`src/rtl/debug_tx_queue_pkg.sv`:
```
// Shared constants and state encodings for the debug peripheral transmit queue.
package debug_tx_queue_pkg;

    localparam int TXQ_DEPTH_LOG2_DEFAULT = 8;
    localparam int TXQ_DATA_WIDTH_DEFAULT = 8;

    typedef enum logic [1:0] {
        s_TXQ_IDLE = 2'd0,
        s_TXQ_SEND = 2'd1,
        s_TXQ_GAP  = 2'd2
    } txq_state_e;

endpackage

```
`src/rtl/debug_tx_queue_mem.sv`:
```
// Queue storage: DEPTH x DATA_WIDTH RAM, one synchronous write port, one asynchronous read port.
module debug_tx_queue_mem
    import debug_tx_queue_pkg::*;
#(
    parameter int DEPTH_LOG2 = TXQ_DEPTH_LOG2_DEFAULT,
    parameter int DATA_WIDTH = TXQ_DATA_WIDTH_DEFAULT
) (
    input  logic                  clk_i,
    input  logic                  we_i,
    input  logic [DEPTH_LOG2-1:0] waddr_i,
    input  logic [DATA_WIDTH-1:0] wdata_i,
    input  logic [DEPTH_LOG2-1:0] raddr_i,
    output logic [DATA_WIDTH-1:0] rdata_o
);

    localparam int DEPTH = 1 << DEPTH_LOG2;

    // No reset: contents are don't-care, which keeps this mappable to distributed RAM.
    logic [DATA_WIDTH-1:0] mem_q [DEPTH];

    always_ff @(posedge clk_i) begin
        if (we_i) begin
            mem_q[waddr_i] <= wdata_i;
        end
    end

    assign rdata_o = mem_q[raddr_i];

endmodule

```
`src/rtl/debug_tx_queue.sv`:
```
// Byte queue and transmit sequencer between the debug command logic and the UART transmitter.
module debug_tx_queue
    import debug_tx_queue_pkg::*;
#(
    parameter int DEPTH_LOG2 = TXQ_DEPTH_LOG2_DEFAULT,
    parameter int DATA_WIDTH = TXQ_DATA_WIDTH_DEFAULT
) (
    input  logic                  i_Clock,
    input  logic                  i_Reset,
    input  logic                  i_Push,
    input  logic [DATA_WIDTH-1:0] i_Push_Byte,
    input  logic                  i_Flush,
    output logic                  o_Full,
    output logic                  o_Empty,
    output logic [DEPTH_LOG2:0]   o_Count,
    output logic                  o_Overflow,
    output logic                  o_Tx_DV,
    output logic [DATA_WIDTH-1:0] o_Tx_Byte,
    input  logic                  i_Tx_Done
);

    localparam logic [DEPTH_LOG2:0]   FULL_COUNT = {1'b1, {DEPTH_LOG2{1'b0}}};
    localparam logic [DEPTH_LOG2-1:0] PTR_ONE    = (DEPTH_LOG2)'(1);
    localparam logic [DEPTH_LOG2:0]   CNT_ONE    = (DEPTH_LOG2 + 1)'(1);

    txq_state_e            state_q, state_d;
    logic [DEPTH_LOG2-1:0] head_q, head_d;
    logic [DEPTH_LOG2-1:0] tail_q, tail_d;
    logic [DEPTH_LOG2:0]   count_q, count_d;
    logic                  overflow_q, overflow_d;
    logic                  txDv_q, txDv_d;
    logic [DATA_WIDTH-1:0] txByte_q, txByte_d;
    logic [DATA_WIDTH-1:0] rdData;
    logic                  full;
    logic                  pop;
    logic                  pushAccept;

    debug_tx_queue_mem #(
        .DEPTH_LOG2 (DEPTH_LOG2),
        .DATA_WIDTH (DATA_WIDTH)
    ) u_mem (
        .clk_i   (i_Clock),
        .we_i    (pushAccept),
        .waddr_i (head_q),
        .wdata_i (i_Push_Byte),
        .raddr_i (tail_q),
        .rdata_o (rdData)
    );

    assign full = (count_q == FULL_COUNT);

    always_ff @(posedge i_Clock or posedge i_Reset) begin
        if (i_Reset) begin
            state_q    <= s_TXQ_IDLE;
            head_q     <= '0;
            tail_q     <= '0;
            count_q    <= '0;
            overflow_q <= 1'b0;
            txDv_q     <= 1'b0;
            txByte_q   <= '0;
        end else begin
            state_q    <= state_d;
            head_q     <= head_d;
            tail_q     <= tail_d;
            count_q    <= count_d;
            overflow_q <= overflow_d;
            txDv_q     <= txDv_d;
            txByte_q   <= txByte_d;
        end
    end

    always_comb begin
        state_d    = state_q;
        head_d     = head_q;
        tail_d     = tail_q;
        count_d    = count_q;
        overflow_d = overflow_q;
        txDv_d     = txDv_q;
        txByte_d   = txByte_q;
        pop        = 1'b0;
        pushAccept = 1'b0;

        // A flush in IDLE suppresses the load; a byte already in SEND always completes.
        unique case (state_q)
            s_TXQ_IDLE: begin
                if ((count_q != '0) && !i_Flush) begin
                    pop      = 1'b1;
                    txByte_d = rdData;
                    txDv_d   = 1'b1;
                    state_d  = s_TXQ_SEND;
                end
            end
            s_TXQ_SEND: begin
                if (i_Tx_Done) begin
                    txDv_d   = 1'b0;
                    txByte_d = '0;
                    state_d  = s_TXQ_GAP;
                end
            end
            s_TXQ_GAP: begin
                state_d = s_TXQ_IDLE;
            end
            default: begin
                state_d = s_TXQ_IDLE;
            end
        endcase

        pushAccept = i_Push && !i_Flush && (!full || pop);

        if (i_Flush) begin
            head_d     = '0;
            tail_d     = '0;
            count_d    = '0;
            overflow_d = 1'b0;
        end else begin
            if (pushAccept) begin
                head_d = head_q + PTR_ONE;
            end
            if (pop) begin
                tail_d = tail_q + PTR_ONE;
            end
            if (pushAccept && !pop) begin
                count_d = count_q + CNT_ONE;
            end else if (!pushAccept && pop) begin
                count_d = count_q - CNT_ONE;
            end
            if (i_Push && !pushAccept) begin
                overflow_d = 1'b1;
            end
        end
    end

    assign o_Full     = full;
    assign o_Empty    = (count_q == '0);
    assign o_Count    = count_q;
    assign o_Overflow = overflow_q;
    assign o_Tx_DV    = txDv_q;
    assign o_Tx_Byte  = txByte_q;

endmodule

```
`config.mk`:
```
export PLATFORM = asap7
export DESIGN_NAME = debug_tx_queue
export DESIGN_NICKNAME = d
export VERILOG_FILES = /design/src/rtl/debug_tx_queue_pkg.sv /design/src/rtl/debug_tx_queue_mem.sv /design/src/rtl/debug_tx_queue.sv
export SDC_FILE = /design/constraint.sdc
export NUM_CORES = 2
export LEC_CHECK = 0
export CAP_MARGIN = 20
export CORE_UTILIZATION = 30
export CORNER = BC
export DETAILED_ROUTE_END_ITERATION = 10
export DONT_BUFFER_PORTS = 1
export PLACE_DENSITY = 0.52
export SLEW_MARGIN = 10
export SYNTH_ARGS = -nofsm -noshare
export SYNTH_HDL_FRONTEND = slang
export SYNTH_SLANG_ARGS = --single-unit
```
`constraint.sdc`:
```
# times in ps, capacitances in fF
create_clock -name i_Clock -period 350 [get_ports i_Clock]
set_input_delay 70 -clock i_Clock [delete_from_list [all_inputs] [get_ports i_Clock]]
set_output_delay 70 -clock i_Clock [all_outputs]
set_load 1 [all_outputs]
```
== Word-level counts from Yosys, hierarchy flattened ==
Memory sizes are Yosys's and may differ from the RTL's.
Cells that the tools add are included.

* Memories: 1
* Flip-flop bits (word level): 37
* Bits in writable memories: 2048
* Input port bits: 13

{| class="wikitable"
|+ Memories
! memory !! words !! bits a word !! read ports !! clocked after Yosys merged registers in !! wr ports !! RTL line !! text
|-
| u_mem.mem_q || 256 || 8 || 1 || 0 || 1 || debug_tx_queue_mem.sv:19 || <nowiki>logic [DATA_WIDTH-1:0] mem_q [DEPTH];</nowiki>
|}

* $add $sub $neg: 4
* Reduce and logical (&&, ||, !) cells: 21
* Eq/ne operators: 4
* Muxes and demuxes: 22

{| class="wikitable"
|+ Operator list
! cell !! count
|-
| 2-to-1 mux 8 bit || 6
|-
| 2-to-1 mux 9 bit || 3
|-
| adder 8 x 1 -> 8 bit (second input constant) || 2
|-
| case mux 8 bit (2 select lines) || 1
|-
| adder 9 x 1 -> 9 bit (second input constant) || 1
|-
| == test 9 bit (second input constant) || 1
|-
| logical NOT 9 bit || 1
|-
| nonzero test 9 bit || 1
|-
| subtractor 9 x 1 -> 9 bit (second input constant) || 1
|-
| 2-to-1 mux 1 bit || 8
|-
| nonzero test 2 bit || 4
|-
| logical AND 1 bit || 6
|-
| logical NOT 1 bit || 4
|-
| 2-to-1 mux 2 bit || 2
|-
| inequality test 2 bit (second input constant) || 2
|-
| case mux 2 bit (2 select lines) || 1
|-
| AND reduction 3 bit || 1
|-
| nonzero test 3 bit || 1
|-
| == test 2 x 1 -> 1 bit (second input constant) || 1
|-
| logical NOT 2 bit || 1
|-
| case mux 1 bit (2 select lines) || 1
|-
| AND reduction 2 bit || 1
|-
| logical OR 1 bit || 1
|}

== Logic depth before layout (Yosys ltp) ==
* Depth after elaboration: 11
* Mapped depth: 16
* Mapped depth without buffers: 15

== Hierarchy ==
Synthesis repeated with hierarchy kept, for this count alone.

* Cell total of the unflattened synthesis: 11277
* Area total of the unflattened synthesis: 1420.865 µm²

{| class="wikitable"
|+ By module, submodules not included
! module !! area an instance (µm²) !! cells each !! times used
|-
| debug_tx_queue_mem || 1387.783 || 11035 || 1
|-
| debug_tx_queue || 33.082 || 242 || 1
|}

== Worst setup path after synthesis ==
OpenSTA, ideal clock, no wires.

* Path kind: input -> register
* Start: input port i_Flush
* End: register count_q[8] (netlist: o_Count[8])
* Arrival time: 374.3 ps
* Data required time: 335.4 ps
* Stages: 15
* Library setup time: 14.6 ps
* Path slack: -39.0 ps
* Cell sequence: BUFx3 OR3x1 OR2x2 BUFx3 NAND2x2 INVx4 FAx1 INVx1 OA211x2 OA221x2 OR4x1 NAND2x1 OA211x2 XNOR2x1 AND2x2

* Word-level cells in the longest chain between the ends: 9
* Elaborated cells between the ends (all ways): 14
* Those cells by class: 4 x mux; 10 x reduce/logical

{| class="wikitable"
|+ RTL lines
! what !! RTL line !! text
|-
| from (decl) || debug_tx_queue.sv:12 || <nowiki>input logic i_Flush,</nowiki>
|-
| logical NOT 1 bit || debug_tx_queue.sv:86, debug_tx_queue.sv:108 ||
|-
| logical AND 1 bit || debug_tx_queue.sv:86 || <nowiki>if ((count_q != '0) && !i_Flush) begin</nowiki>
|-
| 2-to-1 mux 1 bit || debug_tx_queue.sv:86 ||
|-
| 2-to-1 mux 1 bit || debug_tx_queue.sv:84 || <nowiki>unique case (state_q)</nowiki>
|-
| logical OR 1 bit || debug_tx_queue.sv:108 || <nowiki>pushAccept = i_Push && !i_Flush && (!full || pop);</nowiki>
|-
| logical AND 1 bit || debug_tx_queue.sv:108 ||
|-
| logical AND 1 bit or logical NOT 1 bit (tied branches) || debug_tx_queue.sv:122, debug_tx_queue.sv:124 ||
|-
| 2-to-1 mux 9 bit or logical AND 1 bit (tied branches) || debug_tx_queue.sv:122, debug_tx_queue.sv:124 ||
|-
| 2-to-1 mux 9 bit or nonzero test 3 bit (tied branches) || -- ||
|-
| to (signal assigned) || debug_tx_queue.sv:65 || <nowiki>count_q <= count_d;</nowiki>
|-
| to (decl) || debug_tx_queue.sv:29 || <nowiki>logic [DEPTH_LOG2:0] count_q, count_d;</nowiki>
|}

Several ways; a longest one is shown, not always the timed one.
A chain may end at the register's enable or synchronous reset.

== Worst setup path in the final report ==
* Start: register tail_q[0]
* End: register txByte_q[3] (netlist: o_Tx_Byte[3])

* Word-level cells in the longest chain between the ends: 3

{| class="wikitable"
|+ RTL lines
! what !! RTL line !! text
|-
| from (decl) || debug_tx_queue.sv:28 || <nowiki>logic [DEPTH_LOG2-1:0] tail_q, tail_d;</nowiki>
|-
| from (signal assigned) || debug_tx_queue.sv:64 || <nowiki>tail_q <= tail_d;</nowiki>
|-
| memory (256 x 8 bit) || -- ||
|-
| 2-to-1 mux 8 bit || debug_tx_queue.sv:86 ||
|-
| case mux 8 bit (2 select lines) || debug_tx_queue.sv:84 ||
|-
| to (signal assigned) || debug_tx_queue.sv:68 || <nowiki>txByte_q <= txByte_d;</nowiki>
|-
| to (decl) || debug_tx_queue.sv:32 || <nowiki>logic [DATA_WIDTH-1:0] txByte_q, txByte_d;</nowiki>
|}

No other way between the ends. The select of a mux whose other input is x is not followed.

==> qor.txt <==
Synth unique cells - 50
Clock-pin slew on the worst setup and hold paths - 20 ps
Worst clock skew - 11.8 ps
Routed wirelength normalized by instance count - 3.23 um
Worst hold path class - in -> reg
Synth Register Bits - 2085
FP Rows - 254
Crit path max fanout - 51
Pre-CTS setup slack - -13.2 ps
IO buf count - 0
Non-Filler Instances - 11537
Hold Crit Endpoint - u_mem.mem_q[79][6]
Hold path cells - 3
Placed instance area - 1400 um^2
CTS tree - built
Largest net degree at the start of global routing - 123
YS warnings - 1
Drt drc - 0
CP endpoint kind - flop
Area grow syn2layout - 3.90%
Int Power - 17.4 mW
Bufs on Longest Clock Path - 4
ANT nets after route - 0
Part of the Yosys area used for sequential elements - 43.2%
H-tree depth - 3
Final critical-path share of the clock period - 101%
Iter 0 DRT Violations - 2033
M2 wire length - 16.6 mm
Seq pwr share - 37.4%
Peak VDD IR - 9.14 mV
Vias in the first global route - 78421
FF+latch area - 611 um^2
Routed via count - 94722
Final hold violation count - 0
Max Clock Freq - 2840 MHz
Status - finished with violations
Clk sinks - 2085
Max-slew violations - 36
Skew-Pair Late Insertion Delay - 102 ps
Failing checks - max-slew violations, negative setup slack
FF-to-FF path depth - 9
Reg2reg end - o_Tx_Byte[3]
Mapped Area - 1420 um^2
Layout cell share with drive strength beyond 1 - 20.2%
Max-Cap Viols - 0
Net Switching - 7.31 mW
Sw frac - 29.5%
Final instance area - 1470 um^2
Number of inserted diodes - 0
Commonest cells in the netlist - DFFHQNx1, AO21x1, NOR2x1, NAND2x1, INVx1
M4 wire length - 2.60 mm
Gr ovfl total - 0
Ys async rst share - 1.77%
DP Wirelength - 23.5 mm
Final WS setup - -1.78 ps
Die X - 70.7 um
Total CTS buffers - 116
Ranking of synthesized cells by area - DFFHQNx1, AO21x1, NOR2x1
Slew @ Worst Pin - 348 ps
Die area - 5000 um^2
Die Y-Extent - 70.7 um
Startpoint Class - flop
Layout Nets - 10702
DP Cell Count - 11273
CTS root buffer - BUFx16f
Routed wire length - 37.2 mm
Pwr/cell area - 16800 nW/um^2
Gate power share - 27.7%
Layout filler cell count - 21176
Critical Path Start - tail_q[0]
Mapped Cells - 11058
WL M3 - 17.6 mm
Synth top area share - 42.2%
Via/cell ratio - 8.21
Final min period - 352 ps
LEAKAGE - 1020 nW
Routability cong. - 0.569
Clk pwr share - 34.9%
# IOs - 34
Hold slack - 12.4 ps
Core area - 4710 um^2
Synth area leader - DFFHQNx1
Worst EP required - 443 ps
Area of the multi-input gates - 685 um^2
Main synth FF type - DFFHQNx1
Hold path start - i_Push_Byte[6]
Syn Area/Cell - 0.128 um^2
All-Layer GR Usage - 8.49%
Crit path DAT - 445 ps
R2r startpoint - tail_q[0]
First-pass GRT wire length - 52.1 mm
Count leader, synth - DFFHQNx1
Reg2reg setup slack - -2 ps
Crit Path Category - reg -> reg
Setup TNS - -3.14 ps
Slew HR - -8.74%
First-pass detailed-route iteration total - 4
RSZ-0062 raised after global routing - no
Number of setup violations in the final report - 2
Initial Utilization - 30.1%
==> cell families after synthesis <==
logic type / count (synthesis) / share of synthesized area, %
AO/OA/AOI/OAI: 3219 / 22.6
XOR/XNOR: 8 / 0.0916
adder cells (fa/ha/maj): 1 / 0.0144
buffers and inverters: 1788 / 8.49
flip-flops: 2085 / 43.2
other: 1 / 0.00309
AND/OR/NAND/NOR: 3956 / 25.7
==> stage by stage <==
stage	total power, mW	util [%]
after floorplan	14.9	-
after global placement	16.3	29.7
after detailed placement	16.3	29.7
after CTS	24.8	31.2
after global routing	25.3	31.3
final	24.8	31.3
==> repair_timing <==
action / 4_1_cts / 5_1_grt
endpoints found under the hold margin: 412 / 0
endpoints found under the setup margin: 0 / 58
resized for setup: 0 / 2
setup buffers: 0 / 4
hold buffers: 48 / 0
==> area by class of cell <==
type	instances	share of cell area [%]
clock buffers	181	4.18
clock inverters	22	0.174
well taps	764	1.51
tie cells	37	0.110
repair buffers	408	3.36
flip-flops and latches	2085	41.5
multi-input cells	7184	46.6
inverters	856	2.56
==> cell usage in the layout, fill, tap and decap left out, drive strengths merged, types with 61 or more instances in the layout <==
cell / netlist / routed
OR3: 61 / 61
AND3: 124 / 124
OA21: 141 / 141
DFFHQN: 2048 / 2048
NAND2: 1331 / 1331
AO33: 90 / 90
AO21: 2063 / 2063
AND2: 277 / 277
BUF: 932 / 589
OA211: 823 / 823
OR4: 119 / 119
INV: 856 / 875
NOR2: 1888 / 1888
OR5: 85 / 85
==> how the worst max path moves through the flow <==
stage	end	slack (ps)	cells past startpoint
3_5_place_dp	u_mem.mem_q[57][4]	-13	5
5_1_grt	o_Tx_Byte[7]	0.6	8
3_3_place_gp	u_mem.mem_q[59][4]	-32	4
4_1_cts	o_Tx_Byte[3]	9	9
6_report	o_Tx_Byte[3]	-2	9
2_1_floorplan	o_Count[8]	-25	16
==> power by group through the flow <==
stage | clock, mW | combinational [mW] | sequential [mW]
6_report | 8.64 | 6.85 | 9.27
5_1_grt | 8.96 | 7.07 | 9.26
4_1_cts | 8.71 | 6.80 | 9.28
3_5_place_dp | 0 | 6.74 | 9.59
3_3_place_gp | 0 | 6.75 | 9.60
2_1_floorplan | 0 | 5.30 | 9.58
==> metal layers <==
layer / vias to the layer above / global-route usage, % / share of wire, %
M2: 54618 / 21.7 / 45
M3: 3869 / 17.0 / 47
M5: 6 / 0.795 / 1.2
M7: - / 0 / 0
M6: 0 / 0 / 0.0081
M4: 302 / 1.70 / 7.0
M1: 35927 / - / -
==> flip-flops by register name (all words and copies together) (netlist names) <==
| register | flops |
|---|---|
| head_q | 8 |
| o_Count | 9 |
| o_Overflow | 1 |
| o_Tx_Byte | 8 |
| o_Tx_DV | 1 |
| state_q | 2 |
| tail_q | 8 |
| u_mem.mem_q | 2048 |
==> critical path, cell delays in order (launching register included) <==
cell,delay [ps]
DFFASRHQNx1,46
BUFx6f,20
BUFx6f,15
BUFx10,31
OA211x2,43
OR4x1,35
AO22x1,24
OR3x1,24
AND3x1,20
AO221x1,24
No activity file was read; power rests on OpenSTA's default activity.
